The PDK used here is ASAP7 with modified .lib files: the timing, capacitance and power values were changed, while the .lef, .gds and wire RC files are unchanged. All results below are for the modified .lib, and differ from what the original PDK gives.

**src/rtl/mbisr_chain_ctrl.sv**
```systemverilog
// mbisr_chain_ctrl: serial access controller for an MBISR repair-register chain.
// Byte streams in/out are LSB-first; the chain is clock-gated through CHAIN_CLK_EN.
module mbisr_chain_ctrl #(
    parameter int CHAIN_LEN = 22,
    parameter int CNT_W = $clog2(CHAIN_LEN + 1)
) (
    input  logic       CLK,
    input  logic       RSTB,
    input  logic       cmd_valid,
    output logic       cmd_ready,
    input  logic [1:0] cmd_op,
    input  logic       din_valid,
    output logic       din_ready,
    input  logic [7:0] din_data,
    output logic       dout_valid,
    input  logic       dout_ready,
    output logic [7:0] dout_data,
    output logic       CHAIN_CLK_EN,
    output logic       SE,
    output logic       SI,
    input  logic       SO,
    output logic       busy,
    output logic       done,
    output logic       mismatch
);
    typedef enum logic [2:0] {IDLE, CAPT, SHIFT, FLUSH, DONE} state_e;
    localparam logic [1:0] OP_LOAD = 2'd0, OP_UNLOAD = 2'd1, OP_VERIFY = 2'd2, OP_CAPTURE = 2'd3;
    localparam logic [CNT_W-1:0] LEN = CNT_W'(CHAIN_LEN);
    localparam logic [CNT_W-1:0] LAST = CNT_W'(CHAIN_LEN - 1);

    state_e state_q, state_d;
    logic [1:0] op_q, op_d;
    logic [CNT_W-1:0] cnt_q, cnt_d;
    logic [7:0] hold_q, hold_d, acc_q, acc_d, dout_data_q, dout_data_d, samp;
    logic hold_v_q, hold_v_d, dout_valid_q, dout_valid_d, mismatch_q, mismatch_d;
    logic cmd_ready_q, busy_q, done_q, se_q;
    logic [2:0] bidx;
    logic in_shift, feed_op, last_bit, byte_end, shift, accept;

    // Bytes are aligned to the chain start, so the counter's low bits index both buffers.
    assign bidx = 3'(cnt_q);
    assign in_shift = state_q == SHIFT;
    assign feed_op = op_q == OP_LOAD || op_q == OP_VERIFY;
    assign last_bit = cnt_q == LAST;
    assign byte_end = bidx == 3'd7 || last_bit;
    assign shift = in_shift && cnt_q < LEN &&
                   (feed_op ? hold_v_q : !(byte_end && dout_valid_q && !dout_ready));
    assign accept = state_q == IDLE && cmd_valid && cmd_ready_q;
    assign samp = acc_q | (8'(SO) << bidx);

    // Refill may overlap the last-bit consumption, but never fetch past the chain end.
    assign din_ready = in_shift && feed_op && (!hold_v_q || (shift && byte_end)) && !(shift && last_bit);
    assign CHAIN_CLK_EN = state_q == CAPT || shift;
    assign SI = in_shift && (op_q == OP_LOAD ? hold_q[bidx] : SO);

    assign cmd_ready = cmd_ready_q;
    assign busy = busy_q;
    assign done = done_q;
    assign SE = se_q;
    assign dout_valid = dout_valid_q;
    assign dout_data = dout_data_q;
    assign mismatch = mismatch_q;

    always_comb begin
        state_d = state_q;
        op_d = op_q;
        cnt_d = cnt_q;
        hold_d = hold_q;
        hold_v_d = hold_v_q;
        acc_d = acc_q;
        dout_data_d = dout_data_q;
        dout_valid_d = dout_valid_q && !dout_ready;
        mismatch_d = mismatch_q;
        if (accept) begin
            op_d = cmd_op;
            cnt_d = '0;
            acc_d = '0;
            hold_v_d = 1'b0;
            mismatch_d = 1'b0;
        end
        if (shift) begin
            cnt_d = cnt_q + 1'b1;
            acc_d = byte_end ? 8'h00 : samp;
            hold_v_d = hold_v_q && !byte_end;
            if (op_q == OP_UNLOAD && byte_end) begin
                dout_data_d = samp;
                dout_valid_d = 1'b1;
            end
            if (op_q == OP_VERIFY && SO != hold_q[bidx]) mismatch_d = 1'b1;
        end
        if (din_valid && din_ready) begin
            hold_d = din_data;
            hold_v_d = 1'b1;
        end
        unique case (state_q)
            IDLE:    if (accept) state_d = cmd_op == OP_CAPTURE ? CAPT : SHIFT;
            CAPT:    state_d = DONE;
            SHIFT:   if (shift && last_bit) state_d = op_q == OP_UNLOAD ? FLUSH : DONE;
            FLUSH:   if (dout_valid_q && dout_ready) state_d = DONE;
            DONE:    state_d = IDLE;
            default: state_d = IDLE;
        endcase
    end

    always_ff @(posedge CLK or negedge RSTB) begin
        if (!RSTB) begin
            state_q <= IDLE;
            op_q <= OP_LOAD;
            cnt_q <= '0;
            hold_q <= '0;
            hold_v_q <= 1'b0;
            acc_q <= '0;
            dout_data_q <= '0;
            dout_valid_q <= 1'b0;
            mismatch_q <= 1'b0;
            cmd_ready_q <= 1'b0;
            busy_q <= 1'b0;
            done_q <= 1'b0;
            se_q <= 1'b0;
        end else begin
            state_q <= state_d;
            op_q <= op_d;
            cnt_q <= cnt_d;
            hold_q <= hold_d;
            hold_v_q <= hold_v_d;
            acc_q <= acc_d;
            dout_data_q <= dout_data_d;
            dout_valid_q <= dout_valid_d;
            mismatch_q <= mismatch_d;
            cmd_ready_q <= state_d == IDLE;
            busy_q <= state_d != IDLE;
            done_q <= state_d == DONE;
            se_q <= state_d == SHIFT;
        end
    end
endmodule

```
**config.mk**
```make
export PLATFORM = asap7
export DESIGN_NAME = mbisr_chain_ctrl
export DESIGN_NICKNAME = d
export VERILOG_FILES = /design/src/rtl/mbisr_chain_ctrl.sv
export SDC_FILE = /design/constraint.sdc
export NUM_CORES = 1
export LEC_CHECK = 0
export BC_NLDM_LIB_FILES = /design/modified/asap7sc7p5t_AO_RVT_FF_nldm_211120.lib /design/modified/asap7sc7p5t_INVBUF_RVT_FF_nldm_220122.lib /design/modified/asap7sc7p5t_OA_RVT_FF_nldm_211120.lib /design/modified/asap7sc7p5t_SIMPLE_RVT_FF_nldm_211120.lib /design/modified/asap7sc7p5t_SEQ_RVT_FF_nldm_220123.lib
export CORE_MARGIN = 3
export CORE_UTILIZATION = 50
export CORNER = BC
export CTS_CLUSTER_SIZE = 10
export DETAILED_ROUTE_END_ITERATION = 12
export DONT_BUFFER_PORTS = 1
export HOLD_SLACK_MARGIN = 15.0
export PLACE_DENSITY_LB_ADDON = 0.2
export SETUP_SLACK_MARGIN = 30.0
export SYNTH_ARGS = -nofsm -noshare
export SYNTH_HDL_FRONTEND = slang
export SYNTH_SLANG_ARGS = --single-unit
```
**constraint.sdc**
```tcl
# times in ps, capacitances in fF
create_clock -name CLK -period 220 [get_ports CLK]
set_input_delay 44 -clock CLK [delete_from_list [all_inputs] [get_ports CLK]]
set_output_delay 44 -clock CLK [all_outputs]
set_load 2 [all_outputs]
```
**asap7_excerpts/config.mk**
```make
# From asap7/config.mk (excerpt)
# The design's config.mk overrides what is set with ?=.
export DONT_USE_CELLS          = *x1p*_ASAP7* *xp*_ASAP7*
export DONT_USE_CELLS          += SDF* ICG*
export IO_PLACER_H             ?= M4
export IO_PLACER_V             ?= M5
export MIN_ROUTING_LAYER       ?= M2
export MIN_CLK_ROUTING_LAYER   ?= M4
export MAX_ROUTING_LAYER       ?= M7
```
**asap7_excerpts/tech.lef**
```lef
# From asap7/lef/asap7_tech_1x_201209.lef (excerpt)
LAYER M2
  TYPE ROUTING ;
  DIRECTION HORIZONTAL ;
  WIDTH 0.018 ;
  PITCH 0.045 0.036 ;
END M2
LAYER M3
  TYPE ROUTING ;
  DIRECTION VERTICAL ;
  PITCH 0.036 ;
  WIDTH 0.018 ;
END M3
LAYER M4
  TYPE ROUTING ;
  DIRECTION HORIZONTAL ;
  PITCH 0.048 ;
  WIDTH 0.024 ;
END M4
LAYER M5
  TYPE ROUTING ;
  DIRECTION VERTICAL ;
  PITCH 0.048 ;
  WIDTH 0.024 ;
END M5
LAYER M6
  TYPE ROUTING ;
  DIRECTION HORIZONTAL ;
  PITCH 0.064 ;
  WIDTH 0.032 ;
END M6
LAYER M7
  TYPE ROUTING ;
  DIRECTION VERTICAL ;
  PITCH 0.064 ;
  WIDTH 0.032 ;
  TYPE ROUTING ;
  DIRECTION VERTICAL ;
END M7
# From asap7/lef/asap7sc7p5t_28_R_1x_220121a.lef (excerpt)
SITE asap7sc7p5t
  CLASS CORE ;
  SIZE 0.054 BY 0.270 ;
END asap7sc7p5t
```
**asap7_excerpts/setRC.tcl**
```tcl
# From asap7/setRC.tcl (excerpt)
# Resistance in kohm and capacitance in fF, per um of wire. Final timing uses extracted values instead.
set_layer_rc -layer M2 -resistance 4.62311E-02 -capacitance 1.84542E-01
set_layer_rc -layer M3 -resistance 3.63251E-02 -capacitance 1.53955E-01
set_layer_rc -layer M4 -resistance 2.03083E-02 -capacitance 1.89434E-01
set_layer_rc -layer M5 -resistance 1.93005E-02 -capacitance 1.71593E-01
set_layer_rc -layer M6 -resistance 1.18619E-02 -capacitance 1.76146E-01
set_layer_rc -layer M7 -resistance 1.25311E-02 -capacitance 1.47030E-01
set_wire_rc -signal -resistance 3.23151E-02 -capacitance 1.73323E-01
set_wire_rc -clock -resistance 5.13971E-02 -capacitance 1.44549E-01
```
**asap7_excerpts/modified/cells.lib**
```liberty
/* modified .lib (not the original values) */
/* Excerpt of the modified library that the flow read. It holds, for a selection of cell families,
   the type with the most total area after synthesis (run 1). Some cells of the worst setup path
   after synthesis (run 1) are included. Some of that path's arcs have their delay table, with only
   the index points near the path's slews and loads. The other tables are samples, cut to their
   first index points. Units and nominal conditions, the same in each file, are given once. Other
   cells, attributes and tables are omitted. */
/* /design/modified/asap7sc7p5t_AO_RVT_FF_nldm_211120.lib (modified) */
library (asap7sc7p5t_AO_RVT_FF_nldm_211120) {
  delay_model : table_lookup;
  capacitive_load_unit (1,ff);
  leakage_power_unit : "1pW";
  time_unit : "1ps";
  voltage_unit : "1V";
  nom_voltage : 0.77;
  lu_table_template (delay_template_7x7_x1) {
    variable_1 : input_net_transition;
    variable_2 : total_output_net_capacitance;
  }
  power_lut_template (power_template_7x7_x1) {
    variable_1 : input_transition_time;
    variable_2 : total_output_net_capacitance;
  }
  cell (AOI21x1_ASAP7_75t_R) {
    area : 0.11664;
    leakage_power () {
      value : 100.183;
    }
    pin (Y) {
      direction : output;
      function : "(!A1 * !B) + (!A2 * !B)";
      max_capacitance : 23.04;
      timing () {
        related_pin : "A1";
        timing_sense : negative_unate;
        timing_type : combinational;
        cell_rise (delay_template_7x7_x1) {
          index_1 ("5, 10");
          index_2 ("0.36, 0.72");
          values ( \
            "5.1326, 6.02376", \
            "5.94118, 6.93188" \
          );
        }
      }
      internal_power () {
        related_pin : "B";
        when : "(!A1 * !A2)";
        rise_power (power_template_7x7_x1) {
          index_1 ("5, 10, 20");
          index_2 ("0.36, 0.72");
          values ( \
            "0.50344, 0.510852", \
            "0.494968, 0.49908", \
            "0.501547, 0.503018" \
          );
        }
      }
    }
    pin (A1) {
      direction : input;
      capacitance : 1.07862;
    }
    pin (A2) {
      direction : input;
      capacitance : 0.9481;
    }
    pin (B) {
      direction : input;
      capacitance : 1.08021;
    }
  }
}
/* /design/modified/asap7sc7p5t_INVBUF_RVT_FF_nldm_220122.lib (modified) */
library (asap7sc7p5t_INVBUF_RVT_FF_nldm_211120) {
  lu_table_template (delay_template_7x7_x1) {
    variable_1 : input_net_transition;
    variable_2 : total_output_net_capacitance;
  }
  power_lut_template (power_template_7x7_x1) {
    variable_1 : input_transition_time;
    variable_2 : total_output_net_capacitance;
  }
  cell (BUFx2_ASAP7_75t_R) {
    area : 0.0729;
    pin (Y) {
      direction : output;
      function : "A";
      max_capacitance : 92.16;
      timing () {
        related_pin : "A";
        timing_sense : positive_unate;
        timing_type : combinational;
        cell_rise (delay_template_7x7_x1) {
          index_1 ("5, 10, 20");
          index_2 ("2.88, 5.76");
          values ( \
            "22.8702, 29.0628", \
            "25.1897, 31.3861", \
            "29.2943, 35.475" \
          );
        }
      }
    }
    pin (A) {
      direction : input;
      capacitance : 0.490486;
    }
  }
  cell (BUFx6f_ASAP7_75t_R) {
    area : 0.1458;
    leakage_power () {
      value : 333.99;
    }
    pin (Y) {
      direction : output;
      function : "A";
      max_capacitance : 184.32;
    }
    pin (A) {
      direction : input;
      capacitance : 1.13319;
    }
  }
  cell (INVx1_ASAP7_75t_R) {
    area : 0.04374;
    leakage_power () {
      value : 43.0534;
    }
    pin (Y) {
      direction : output;
      function : "!A";
      max_capacitance : 46.08;
      timing () {
        related_pin : "A";
        timing_sense : negative_unate;
        timing_type : combinational;
        cell_fall (delay_template_7x7_x1) {
          index_1 ("20, 40");
          index_2 ("2.88, 5.76");
          values ( \
            "18.2358, 26.9865", \
            "23.7418, 34.6074" \
          );
        }
      }
      internal_power () {
        related_pin : "A";
        rise_power (power_template_7x7_x1) {
          index_1 ("5, 10, 20");
          index_2 ("0.72, 1.44, 2.88");
          values ( \
            "0.299739, 0.308703, 0.316059", \
            "0.288597, 0.293992, 0.299453", \
            "0.292489, 0.294597, 0.296356" \
          );
        }
      }
    }
    pin (A) {
      direction : input;
      capacitance : 0.485438;
    }
  }
}
/* /design/modified/asap7sc7p5t_OA_RVT_FF_nldm_211120.lib (modified) */
library (asap7sc7p5t_OA_RVT_FF_nldm_211120) {
  lu_table_template (delay_template_7x7_x1) {
    variable_1 : input_net_transition;
    variable_2 : total_output_net_capacitance;
  }
  cell (OA211x2_ASAP7_75t_R) {
    area : 0.11664;
    leakage_power () {
      value : 157.114;
    }
    pin (Y) {
      direction : output;
      function : "(A1 * B * C) + (A2 * B * C)";
      max_capacitance : 92.16;
    }
    pin (A1) {
      direction : input;
      capacitance : 0.373405;
    }
    pin (A2) {
      direction : input;
      capacitance : 0.393589;
    }
    pin (B) {
      direction : input;
      capacitance : 0.301542;
    }
    pin (C) {
      direction : input;
      capacitance : 0.30861;
    }
  }
  cell (OA21x2_ASAP7_75t_R) {
    area : 0.10206;
    pin (Y) {
      direction : output;
      function : "(A1 * B) + (A2 * B)";
      max_capacitance : 92.16;
      timing () {
        related_pin : "A1";
        timing_sense : positive_unate;
        timing_type : combinational;
        cell_fall (delay_template_7x7_x1) {
          index_1 ("5, 10");
          index_2 ("1.44, 2.88");
          values ( \
            "20.7263, 23.7588", \
            "22.0278, 25.054" \
          );
        }
      }
    }
    pin (A1) {
      direction : input;
      capacitance : 0.426666;
    }
    pin (A2) {
      direction : input;
      capacitance : 0.447458;
    }
    pin (B) {
      direction : input;
      capacitance : 0.439061;
    }
  }
}
/* /design/modified/asap7sc7p5t_SIMPLE_RVT_FF_nldm_211120.lib (modified) */
library (asap7sc7p5t_SIMPLE_RVT_FF_nldm_250407) {
  lu_table_template (delay_template_7x7) {
    variable_1 : input_net_transition;
    variable_2 : total_output_net_capacitance;
  }
  cell (AND3x1_ASAP7_75t_R) {
    area : 0.08748;
    cell_leakage_power : 99.9476;
    leakage_power () {
      value : 99.9476;
    }
    pin (Y) {
      direction : output;
      function : "(A * B * C)";
      max_capacitance : 46.08;
      timing () {
        related_pin : "C";
        timing_sense : positive_unate;
        timing_type : combinational;
        cell_fall (delay_template_7x7) {
          index_1 ("5, 10");
          index_2 ("0.72, 1.44");
          values ( \
            "9.1372, 10.7001", \
            "10.4822, 12.043" \
          );
        }
      }
    }
    pin (A) {
      direction : input;
      capacitance : 0.470392;
    }
    pin (B) {
      direction : input;
      capacitance : 0.440962;
    }
    pin (C) {
      direction : input;
      capacitance : 0.4647;
    }
  }
  cell (NAND2x1_ASAP7_75t_R) {
    area : 0.08748;
    cell_leakage_power : 118.297;
    leakage_power () {
      value : 118.297;
    }
    pin (Y) {
      direction : output;
      function : "(!A) + (!B)";
      max_capacitance : 46.08;
      timing () {
        related_pin : "A";
        timing_sense : negative_unate;
        timing_type : combinational;
        cell_rise (delay_template_7x7) {
          index_1 ("5, 10, 20");
          index_2 ("0.72, 1.44, 2.88");
          values ( \
            "11.012, 13.8552, 19.382", \
            "13.3395, 16.1996, 21.7641", \
            "17.4579, 20.8611, 26.6449" \
          );
        }
      }
    }
    pin (A) {
      direction : input;
      capacitance : 1.08977;
    }
    pin (B) {
      direction : input;
      capacitance : 1.09136;
    }
  }
  cell (NOR2x1_ASAP7_75t_R) {
    area : 0.08748;
    cell_leakage_power : 70.6443;
    leakage_power () {
      value : 70.6443;
    }
    pin (Y) {
      direction : output;
      function : "(!A * !B)";
      max_capacitance : 46.08;
      timing () {
        related_pin : "A";
        timing_sense : negative_unate;
        timing_type : combinational;
        cell_rise (delay_template_7x7) {
          index_1 ("5, 10, 20");
          index_2 ("0.72, 1.44");
          values ( \
            "7.68816, 9.82867", \
            "9.06912, 11.278", \
            "10.8482, 13.4818" \
          );
        }
      }
    }
    pin (A) {
      direction : input;
      capacitance : 0.969602;
    }
    pin (B) {
      direction : input;
      capacitance : 0.982729;
    }
  }
  cell (OR3x1_ASAP7_75t_R) {
    area : 0.08748;
    cell_leakage_power : 165.271;
    leakage_power () {
      value : 165.271;
    }
    pin (Y) {
      direction : output;
      function : "(A) + (B) + (C)";
      max_capacitance : 46.08;
      timing () {
        related_pin : "B";
        timing_sense : positive_unate;
        timing_type : combinational;
        cell_fall (delay_template_7x7) {
          index_1 ("10, 20, 40");
          index_2 ("0.72, 1.44");
          values ( \
            "19.2611, 21.691", \
            "21.3511, 23.779", \
            "24.6881, 27.1959" \
          );
        }
      }
    }
    pin (A) {
      direction : input;
      capacitance : 0.431439;
    }
    pin (B) {
      direction : input;
      capacitance : 0.404703;
    }
    pin (C) {
      direction : input;
      capacitance : 0.426537;
    }
  }
  cell (TIEHIx1_ASAP7_75t_R) {
    area : 0.04374;
    cell_leakage_power : 2.12752;
    leakage_power () {
      value : 2.12752;
    }
    pin (H) {
      direction : output;
      function : "1";
    }
  }
  cell (XNOR2x2_ASAP7_75t_R) {
    area : 0.16038;
    cell_leakage_power : 291.75;
    leakage_power () {
      value : 291.75;
    }
    pin (Y) {
      direction : output;
      function : "(A * B) + (!A * !B)";
      max_capacitance : 92.16;
      timing () {
        related_pin : "A";
        timing_sense : non_unate;
        timing_type : combinational;
        cell_rise (delay_template_7x7) {
          index_1 ("5, 10");
          index_2 ("1.44, 2.88");
          values ( \
            "22.1868, 24.6129", \
            "23.423, 25.8549" \
          );
        }
      }
    }
    pin (A) {
      direction : input;
      capacitance : 0.844147;
    }
    pin (B) {
      direction : input;
      capacitance : 0.791185;
    }
  }
}
/* /design/modified/asap7sc7p5t_SEQ_RVT_FF_nldm_220123.lib (modified) */
library (asap7sc7p5t_SEQ_RVT_FF_nldm_220123) {
  lu_table_template (delay_template_7x7) {
    variable_1 : input_net_transition;
    variable_2 : total_output_net_capacitance;
  }
  power_lut_template (passive_power_template_7x1) {
    variable_1 : input_transition_time;
  }
  cell (DFFASRHQNx1_ASAP7_75t_R) {
    area : 0.37908;
    leakage_power () {
      value : 223.085;
    }
    pin (QN) {
      direction : output;
      function : "IQN";
      max_capacitance : 46.08;
      timing () {
        related_pin : "CLK";
        timing_sense : non_unate;
        timing_type : rising_edge;
        cell_rise (delay_template_7x7) {
          index_1 ("5, 10");
          index_2 ("0.72, 1.44");
          values ( \
            "33.6189, 36.833", \
            "34.9977, 38.2209" \
          );
        }
      }
    }
    pin (CLK) {
      direction : input;
      capacitance : 0.442774;
      internal_power () {
        when : "(!D * !RESETN * !SETN * !QN)";
        rise_power (passive_power_template_7x1) {
          index_1 ("5, 10, 20");
          values ( \
            "0.558615, 0.550532, 0.542703" \
          );
        }
      }
    }
    pin (D) {
      direction : input;
      capacitance : 0.548618;
    }
    pin (RESETN) {
      direction : input;
      capacitance : 0.70656;
    }
    pin (SETN) {
      direction : input;
      capacitance : 1.02472;
    }
    ff (IQN,IQNN) {
      clear : "!SETN";
      clocked_on : "CLK";
      next_state : "!D";
      preset : "!RESETN";
    }
  }
}
```
# results with the modified .lib
# Use of the excerpt's cells after synthesis (run 1)
# cell_type n total_area_um2
set synth_cell_usage {}
lappend synth_cell_usage {DFFASRHQNx1 40 15.163}
lappend synth_cell_usage {AOI21x1 18 2.100}
lappend synth_cell_usage {INVx1 33 1.443}
lappend synth_cell_usage {AND3x1 16 1.400}
lappend synth_cell_usage {OA211x2 10 1.166}
lappend synth_cell_usage {NAND2x1 13 1.137}
lappend synth_cell_usage {OR3x1 13 1.137}
lappend synth_cell_usage {OA21x2 9 0.919}
lappend synth_cell_usage {NOR2x1 8 0.700}
lappend synth_cell_usage {BUFx6f 3 0.437}
lappend synth_cell_usage {BUFx2 5 0.364}
lappend synth_cell_usage {XNOR2x2 1 0.160}
lappend synth_cell_usage {TIEHIx1 1 0.044}
lappend synth_cell_usage {{types not in the excerpt (16)} 51 5.453}
lappend synth_cell_usage {total 221 31.624}

# Slew, load and delay along the worst setup path after synthesis (run 1)
# No wires, ideal clock.
dict set report synth_launch {
  path_type {reg2out}
  launch_clock_arrival_ps 0.0
}
# cell_type arc edges in_slew_ps fanout output_load_fF arc_delay_ps
set synth_path_arcs {}
lappend synth_path_arcs {DFFASRHQNx1 CLK->QN rise->rise 0.0 1 0.49 31.2}
lappend synth_path_arcs {BUFx2 A->Y rise->rise 10.8 9 5.66 31.5}
lappend synth_path_arcs {INVx1 A->Y rise->fall 29.7 5 3.25 22.2}
lappend synth_path_arcs {OA211x2 C->Y fall->fall 28.2 1 0.40 40.0}
lappend synth_path_arcs {OR3x1 B->Y fall->fall 10.6 1 0.43 18.4}
lappend synth_path_arcs {OA21x2 B->Y fall->fall 6.9 2 1.17 15.5}
lappend synth_path_arcs {AND3x1 C->Y fall->fall 9.1 1 0.43 9.6}
lappend synth_path_arcs {OA21x2 A1->Y fall->fall 4.3 1 2.00 21.7}
dict set report synth_capture {
  t_arrival_ps 190.1
  t_required_ps 176.0
  slack_ps -14.1
}

# results with the modified .lib
==> results by group, run 1 <==
Critical path
  – Critical path endpoint category: output pin
  – Kind of start point of the critical path: register
  – Highest fanout seen on the critical path: 5
  – Category of the most critical setup path: register to output pin
  – Arrival time of the worst setup path: ~240 ps
  – Launch point of the worst path: cnt_q[1]
  – Worst reg2reg startpoint: cnt_q[1]
  – Worst Reg2Reg Path Length in Cells: 10
  – Required @ worst endpoint: 176 ps

Run
  – Max-cap check violation count: 0

Synth
  – Post-synthesis sequential area ratio: between 40% and 50%
  – YS warnings: 1
  – Netlist cell types: 29
  – Count of mapped cells out of synthesis: 221
  – Register bit total from synthesis: 40
  – Post-Synthesis Cell Area: ~32 um^2
  – Mean area per synthesized cell: around 0.14 um^2

Floorplan
  – Die Area: between 150 and 200 um^2
  – Die W: ~14 um
  – Number of placed I/O pins: 33
  – Die outline height: ~14 um
  – Initial core utilization: ~53%
  – Core Footprint: between 50 and 60 um^2
  – Number of placement rows: 28

GRT
  – Vias in the first global route: 2146
  – Pin count of the biggest net entering global routing: 41
  – Tot GR Track Use: under 10%
  – Total grt overflow: 0
  – Global-route wire length before repair: 1.07 mm

CTS
  – Reg clk slew, reported paths: 34 ps
  – Number of CTS-inserted buffers: 5
  – CTS sink cnt: 40
  – CTS HTree Levels: 2
  – Number of buffers between clock root and the deepest sink: 2
  – Clock tree root buffer cell: BUFx2
  – TritonCTS clock tree: built
  – Clk Latency, worst-skew pair: just under 60 ps

Finish
  – Layout Nets: between 300 and 400
  – Layout-stage area growth over the synthesis result: 27.9%
  – Fraction of layout cells with a size suffix above 1: 34.7%
  – Diode count: 0
  – Final core area utilization: 67.9%

Routing
  – Via density per instance: between 6 and 7
  – Number of remaining DRC errors: 0
  – Routed wirelength normalized by instance count: 1.87 um
  – Final routed wirelength across all metal layers: around 700 um
  – Drt first pass iters: 4
  – Vias: between 2000 and 2500
  – DR iter-0 viols: 74
  – Remaining antenna violation count after routing: 0

Run status
  – Violated checks: negative setup slack
  – Outcome: finished with violations

Timing
  – Setup repair after global routing missed its margin: true
  – Final number of setup-violating endpoints: 37
  – Achievable Freq: approximately 3500 MHz
  – Slew HR: around 47%
  – Final clock skew: approximately 5 ps
  – Final max-slew violation count: 0
  – Tightest Pin Transition: between 150 and 200 ps
  – Slack of the critical path: -66.2 ps
  – Final Hold Viols: 0
  – Final period demand of the worst path: roughly 290 ps
  – Period Utilization, post-route: 130%

Power
  – Cell area power density: between 40000 and 50000 nW/um^2
  – Worst-case vdd ir drop: roughly 8300 uV
  – PnR Total Power: 1840 uW
  – Cell leakage power: between 0.02 and 0.03 uW

Hold path
  – Source of the worst hold timing path: cmd_op[1]
  – Class of the worst hold path: primary input to register
  – WHS Path Cells: 3

Place
  – Total half-perimeter wirelength after legalization and detailed placement: 501 um
  – Worst Setup Slack post-DPL: -1.58 ps
  – Input/output buffers: 0
  – Final weighted congestion of routability-driven global placement: approximately 0.52
## layout make-up
type	count	area, um^2
Sequential cell	40	15.2
Tap cell	56	1.63
Tie cell	40	1.75
Fill cell	332	19.1
Clock inverter	2	0.117
Timing Repair Buffer	58	5.18
Clock buffer	5	0.365
Multi-Input combinational cell	139	14.8
Inverter	33	1.47
## metrics by stage
step / cell area [um^2] / std cells / hold WS [ps] / setup TNS (ps)
final: 40.5 / 373 / 21.5 / -1008
after global routing: 40.5 / 373 / 18.3 / -1295
after CTS: 39.7 / 367 / 15.6 / -693
after detailed placement: 35.8 / 325 / 30.0 / -2.33
after global placement: 35.8 / 325 / 30.2 / 0
after floorplan: 33.4 / 260 / 28.6 / -13.9
## cells in the mapped netlist, drive strengths merged
| master | instances | area, um^2 |
|---|---|---|
| AND2 | 5 | 0.437 |
| BUF | 11 | 1.09 |
| OAI21 | 4 | 0.467 |
| AO31 | 1 | 0.233 |
| OR2 | 6 | 0.525 |
| OA211 | 10 | 1.17 |
| AND3 | 16 | 1.40 |
| OR3 | 13 | 1.14 |
| AND5 | 3 | 0.350 |
| DFFASRHQN | 40 | 15.2 |
| OR4 | 1 | 0.102 |
| AOI21 | 18 | 2.10 |
| AOI221 | 1 | 0.204 |
| NAND2 | 14 | 1.28 |
| TIEHI | 1 | 0.0437 |
| INV | 33 | 1.44 |
| OAI22 | 2 | 0.292 |
| NAND3 | 1 | 0.292 |
| NOR2 | 8 | 0.700 |
| AO32 | 1 | 0.117 |
| OA21 | 9 | 0.919 |
| XNOR2 | 1 | 0.160 |
| AO221 | 1 | 0.146 |
| AO21 | 21 | 1.85 |
## per-layer routing
metal	GRT usage, %	wire (um)
M5	1.70	30
M7	0	0
M3	8.11	329
M6	0	0
M4	1.96	90
M2	9.30	245
## state kept, by name, indices dropped and copies added (netlist names)
signal	cells
SE	1
acc_q	8
busy	1
cmd_ready	1
cnt_q	5
done	1
dout_data	8
dout_valid	1
hold_q	8
hold_v_q	1
mismatch	1
op_q	2
state_q	2
## worst max-delay path, stage by stage (launching register included)
cell and delay, ps:
DFFASRHQNx1 47, BUFx6f 27, OR2x2 16, AO21x2 17, NAND3x2 23, BUFx6f 26, NOR2x2 8, AO21x1 18
## cell families after synthesis
logic type	count (synthesis)	synth area share (%)
buf+inv	44	8.02
flops	40	47.9
compound gates	68	23.7
other cells	1	0.138
simple gates	67	19.7
xor+xnor	1	0.507
## final timing paths
kind | end | slack (ps)
max in group asynchronous | hold_q[6] | 161
max | CHAIN_CLK_EN | -66
min | op_q[1] | 21
min in group asynchronous | cmd_ready | 25
max reg2reg | hold_q[1] | -42
min reg2reg | acc_q[1] | 33
## where the power goes
| group | internal [uW] | leakage [uW] | total [uW] | switching (uW) |
|---|---|---|---|---|
| clock | 44.1 | 0.000364 | 120 | 76.3 |
| combinational | 602 | 0.0237 | 993 | 391 |
| sequential | 649 | 0.00536 | 727 | 78.0 |
## placed cells by master (no fill, tap or decap), drive strengths merged, types with 2 or more instances in the layout
master	Yosys	final
BUF	11	63
DFFASRHQN	40	40
TIEHI	1	40
INV	33	35
AO21	21	21
AOI21	18	19
AND3	16	16
NAND2	14	15
OR3	13	13
OA211	10	10
OA21	9	9
NOR2	8	8
OR2	6	6
AND2	5	5
OAI21	4	4
AND5	3	4
OAI22	2	2
## what timing repair did
action                                  in CTS  in global routing
gates resized for setup                     13                  7
endpoints found under the setup margin      40                 42
pin swaps                                    8                 10
setup buffers                                6                  3
hold endpoints to repair                    67                  3
hold buffers                                26                  3
gates cloned                                 3                  0
Power figures use the tool's default switching activity.
==> run 2, diff against run 1 <==
Settings changed: SETUP_SLACK_MARGIN 30.0 to default.
# results with the modified .lib
==> results by group, run 2 (same netlist as run 1, synthesis figures left out) <==
Run status
  – Outcome: finished with violations
  – Violated checks: negative setup slack

Timing
  – Period Utilization, post-route: 129%
  – Final number of setup-violating endpoints: 13
  – Final Hold Viols: 0
  – Tightest Pin Transition: 171 ps
  – Setup repair after global routing missed its margin: true
  – Slew HR: between 40% and 50%
  – Setup tns final: -191 ps
  – Hold_ws: 19.3 ps
  – Slack of the critical path: -64.1 ps
  – Final period demand of the worst path: 284 ps
  – Final clock skew: about 5.3 ps
  – Final max-slew violation count: 0
  – Achievable Freq: roughly 3500 MHz

Routing
  – Number of remaining DRC errors: 0
  – Via density per instance: around 6.2
  – DR iter-0 viols: 67
  – M4 wire len: a little under 70 um
  – Remaining antenna violation count after routing: 0
  – Routed wirelength normalized by instance count: about 1.7 um
  – Vias: ~2200
  – Detailed-routed wire length on M3: ~290 um
  – Routed M2 length: between 200 and 250 um
  – Drt first pass iters: 4
  – Final routed wirelength across all metal layers: 629 um

Place
  – Input/output buffers: 0
  – Cell area after placement: about 35 um^2
  – Final weighted congestion of routability-driven global placement: ~0.53
  – Placed cell count: between 300 and 400
  – Total half-perimeter wirelength after legalization and detailed placement: about 480 um

Finish
  – Fraction of layout cells with a size suffix above 1: a little under a third
  – Final design instance area without fill: around 38 um^2
  – Layout Nets: roughly 320
  – Layout-stage area growth over the synthesis result: 21.3%
  – Commonest cells after routing, fill and taps aside: 40 x DFFASRHQNx1, 40 x TIEHIx1, 35 x BUFx2
  – Count of filler cells inserted in the layout: approximately 320
  – Diode count: 0
  – Final core area utilization: 64.4%
  – Number of cells in the finished layout apart from fillers: between 300 and 400

Critical path
  – Kind of start point of the critical path: register
  – Worst Reg2Reg Path Length in Cells: 7
  – Arrival time of the worst setup path: about 240 ps
  – Required @ worst endpoint: about 180 ps
  – Category of the most critical setup path: register to output pin
  – Cell family contributing the most delay on the critical path: flip-flops
  – Register-to-register setup slack: -4 ps
  – Worst reg2reg startpoint: cnt_q[1]
  – Critical path endpoint category: output pin
  – Path length in cells of the critical path: 5
  – Launch point of the worst path: cnt_q[1]
  – Worst path buffer plus inverter count: 0
  – Maximum cell stage delay along the critical path: 63 ps
  – Cell breakdown of the critical path: OR2x2 -> AO21x2 -> NAND3x2 -> OA21x2 -> AND3x2
  – Highest-delay cell along the critical path: DFFASRHQNx1
  – Highest fanout seen on the critical path: 11
  – Endpoint of the most critical register-to-register path: hold_q[0]

Power
  – Worst-case vdd ir drop: between 8000 and 9000 uV
  – Clock network power share: 8.7%
  – Share of total power consumed by net switching: 29.2%
  – Fraction of power consumed by sequential logic: approximately 43%
  – Cell leakage power: ~0.027 uW
  – Switching power: roughly 500 uW
  – Cell area power density: between 40000 and 50000 nW/um^2
  – Cell-internal power: between 1000 and 1500 uW
  – Proportion of power drawn by combinational gates: between 40% and 50%

CTS
  – Reg clk slew, reported paths: between 30 and 40 ps
  – Number of buffers between clock root and the deepest sink: 2
  – Clock tree root buffer cell: BUFx2
  – Clk Latency, worst-skew pair: approximately 60 ps
  – CTS sink cnt: 40
  – CTS HTree Levels: 2
  – TritonCTS clock tree: built
  – Number of CTS-inserted buffers: 5

Hold path
  – WHS Path Cells: 3
  – Endpoint, Worst Hold: op_q[1]
  – Source of the worst hold timing path: cmd_op[1]
  – Class of the worst hold path: primary input to register

Floorplan
  – Number of placed I/O pins: 33
  – Number of placement rows: 28
  – Core Footprint: 59.6 um^2
  – Die W: approximately 14 um
  – Die Area: a little under 200 um^2
  – Initial core utilization: a little over half
  – Die outline height: between 10 and 15 um

GRT
  – Total grt overflow: 0
  – Global-route wire length before repair: 1.02 mm
  – Pin count of the biggest net entering global routing: a little over 40
  – Tot GR Track Use: under 10%
  – Vias in the first global route: 2084

Run
  – Max-cap check violation count: 0
==> run 2: power by group through the flow <==
stage / Clock, uW / Sequential, uW / Combinational, uW
after detailed placement: 0 / 746 / 796
after global placement: 0 / 745 / 791
after global routing: 161 / 739 / 871
after CTS: 152 / 732 / 830
after floorplan: 0 / 714 / 705
final: 149 / 732 / 829
==> run 2: worst max path at each step <==
| stage | slack (ps) | to |
|---|---|---|
| 2_1_floorplan | -8 | din_ready |
| 3_3_place_gp | 2 | hold_q[6] |
| 3_5_place_dp | 0.4 | hold_q[7] |
| 4_1_cts | -66 | SI |
| 5_1_grt | -75 | din_ready |
| 6_report | -64 | din_ready |
==> run 2: per-layer routing <==
metal	part of all wire (%)	global-route usage (%)	up-vias
M1	-	-	868
M2	38	8.63	1228
M3	46	7.44	97
M4	11	1.90	22
M5	4.5	1.70	0
M6	0	0	0
M7	0	0	-
==> run 2: cell type report <==
| cell class | count | area [um^2] | share of cell area (%) |
|---|---|---|---|
| sequential | 40 | 15.2 | 39.5 |
| tie | 40 | 1.75 | 4.56 |
| clock inverter | 1 | 0.0875 | 0.228 |
| inverter | 33 | 1.46 | 3.80 |
| timing repair buffer | 47 | 3.76 | 9.81 |
| tap | 56 | 1.63 | 4.26 |
| clock buffer | 7 | 0.598 | 1.56 |
| multi-input combinational | 136 | 13.9 | 36.3 |
==> run 2: worst min-delay path: stages <==
cell and delay (ps):
BUFx2 18, AO21x1 13, BUFx2 18
==> run 2: timing repair <==
action	4_1_cts	5_1_grt
hold buffers	28	2
endpoints found under the setup margin	18	30
setup buffers	1	0
pin swaps	0	1
resized for setup	1	2
endpoints found under the hold margin	67	2
gates cloned	0	0
==> run 2: through the flow <==
step                worst slack [ps]  total power, uW
finish                         -64.1             1710
global route                   -74.9             1770
global placement                2.50             1540
floorplan                      -7.80             1420
detailed placement             0.391             1540
CTS                            -65.6             1710
==> run 3, diff against run 2 <==
Settings changed: REMOVE_ABC_BUFFERS from default to 1, SLEW_MARGIN from default to 15.
Clock period 220 ps to 270 ps, I/O delays scaled along.
# results with the modified .lib
==> results by group, run 3 (same netlist as run 1, synthesis figures left out) <==
Place
  – Final weighted congestion of routability-driven global placement: between 0.5 and 0.6
  – Worst Setup Slack post-DPL: 19.4 ps
  – Placed cell count: 306
  – Total half-perimeter wirelength after legalization and detailed placement: ~470 um
  – Input/output buffers: 0

Timing
  – Slack of the critical path: -32.2 ps
  – Final number of setup-violating endpoints: 2
  – Final Hold Viols: 0
  – Tightest Pin Transition: ~170 ps
  – Final max-slew violation count: 0
  – Achievable Freq: roughly 3300 MHz
  – Setup repair after global routing missed its margin: true
  – Setup tns final: -43.8 ps
  – Slew HR: a little under half
  – Period Utilization, post-route: 112%
  – Final period demand of the worst path: ~300 ps
  – Final clock skew: about 5.4 ps

Finish
  – Count of filler cells inserted in the layout: 325
  – Number of cells in the finished layout apart from fillers: ~350
  – Commonest cells after routing, fill and taps aside: 40 x DFFASRHQNx1, 40 x TIEHIx1, 33 x INVx1
  – Layout Nets: between 300 and 400
  – Layout-stage area growth over the synthesis result: 19.2%
  – Diode count: 0
  – Final core area utilization: 63.2%
  – Fraction of layout cells with a size suffix above 1: between 20% and 30%

CTS
  – CTS HTree Levels: 2
  – TritonCTS clock tree: built
  – CTS sink cnt: 40
  – Reg clk slew, reported paths: 38 ps
  – Clk Latency, worst-skew pair: 59 ps
  – Number of buffers between clock root and the deepest sink: 2
  – Clock tree root buffer cell: BUFx2
  – Number of CTS-inserted buffers: 5

Floorplan
  – Die outline height: 14.0 um
  – Number of placed I/O pins: 33
  – Die W: ~14 um
  – Die Area: slightly below 200 um^2
  – Initial core utilization: between 50% and 60%
  – Number of placement rows: 28
  – Core Footprint: a little under 60 um^2

Critical path
  – Category of the most critical setup path: register to output pin
  – Highest fanout seen on the critical path: 6
  – Required @ worst endpoint: 216 ps
  – Kind of start point of the critical path: register
  – Critical path endpoint category: output pin
  – Arrival time of the worst setup path: roughly 250 ps

Routing
  – Via density per instance: between 6 and 7
  – Number of remaining DRC errors: 0
  – Routed wirelength normalized by instance count: 1.79 um
  – Drt first pass iters: 4
  – DR iter-0 viols: between 100 and 150
  – Final routed wirelength across all metal layers: between 600 and 700 um
  – Remaining antenna violation count after routing: 0
  – Vias: between 2000 and 2500

Power
  – Cell area power density: ~36000 nW/um^2
  – Cell leakage power: ~0.026 uW
  – Worst-case vdd ir drop: 6680 uV

GRT
  – Vias in the first global route: ~2000
  – Total grt overflow: 0
  – Global-route wire length before repair: 1.01 mm
  – Pin count of the biggest net entering global routing: 41
  – Tot GR Track Use: slightly below 4%

Run status
  – Outcome: finished with violations
  – Violated checks: negative setup slack

Run
  – Max-cap check violation count: 0

Hold path
  – Class of the worst hold path: primary input to register
run 3: cell types whose count changed in the layout (fill, tap and decap cells not counted), sizes merged:
cell  delta
BUF     -11
INV      +2
run 3: layer usage:
metal | share of wire (%) | global-route usage [%] | routed length, um | vias up
M1 | - | - | - | 850
M2 | 37 | 8.75 | 233 | 1240
M3 | 46 | 7.33 | 289 | 123
M4 | 12 | 1.82 | 76 | 21
M5 | 4.5 | 1.44 | 28 | 0
M6 | 0 | 0 | 0 | 0
M7 | 0 | 0 | 0 | -
run 3: report_power, final:
group / switching [uW] / internal (uW) / total, uW
clock: 66.6 / 41.2 / 108
combinational: 280 / 392 / 671
sequential: 60.2 / 529 / 589
total: 406 / 962 / 1370
run 3: worst max-delay path, cell delays in order, from the launching register on:
cell	delay, ps
DFFASRHQNx1	55
BUFx3	28
NAND2x1	8
OA211x2	31
AO21x1	14
OA21x2	21
AND3x1	10
OA21x2	23
run 3: path summary, 6_finish.rpt:
path / start / endpoint / slack [ps] / cells after the start
max in group asynchronous: RSTB / cnt_q[1] / 203 / 1
setup reg to reg: cnt_q[2] / hold_v_q / 22 / 7
min in group asynchronous: RSTB / busy / 32 / 1
setup / recovery: cnt_q[1] / SI / -32 / 7
hold reg to reg: acc_q[4] / acc_q[4] / 33 / 1
hold / removal: cmd_op[1] / cmd_ready / 19 / 3
run 3: stage by stage:
step	hold slack, ps	instance area, um^2	power, uW
final	18.6	37.7	1370
after global routing	16.3	37.7	1420
after CTS	15.4	37.3	1350
after detailed placement	32.9	34.0	1170
after global placement	32.5	34.0	1160
after floorplan	31.7	32.2	1100
run 3: layout make-up:
type                    count  area (um^2)  share of cell area, %
clock buffers               5        0.365                  0.967
clock inverters             3        0.204                  0.542
inverters                  33         1.47                   3.91
multi-input cells         136         14.1                   37.3
flip-flops and latches     40         15.2                   40.2
well taps                  56         1.63                   4.33
tie cells                  40         1.75                   4.64
repair buffers             38         3.03                   8.05
run 3: timing repair:
item,in CTS,in global routing
setup buffers,10,5
pin swaps,2,0
cloned,0,0
hold buffers,21,2
resized for setup,6,0
endpoints found under the setup margin,3,3
hold endpoints to repair,55,2
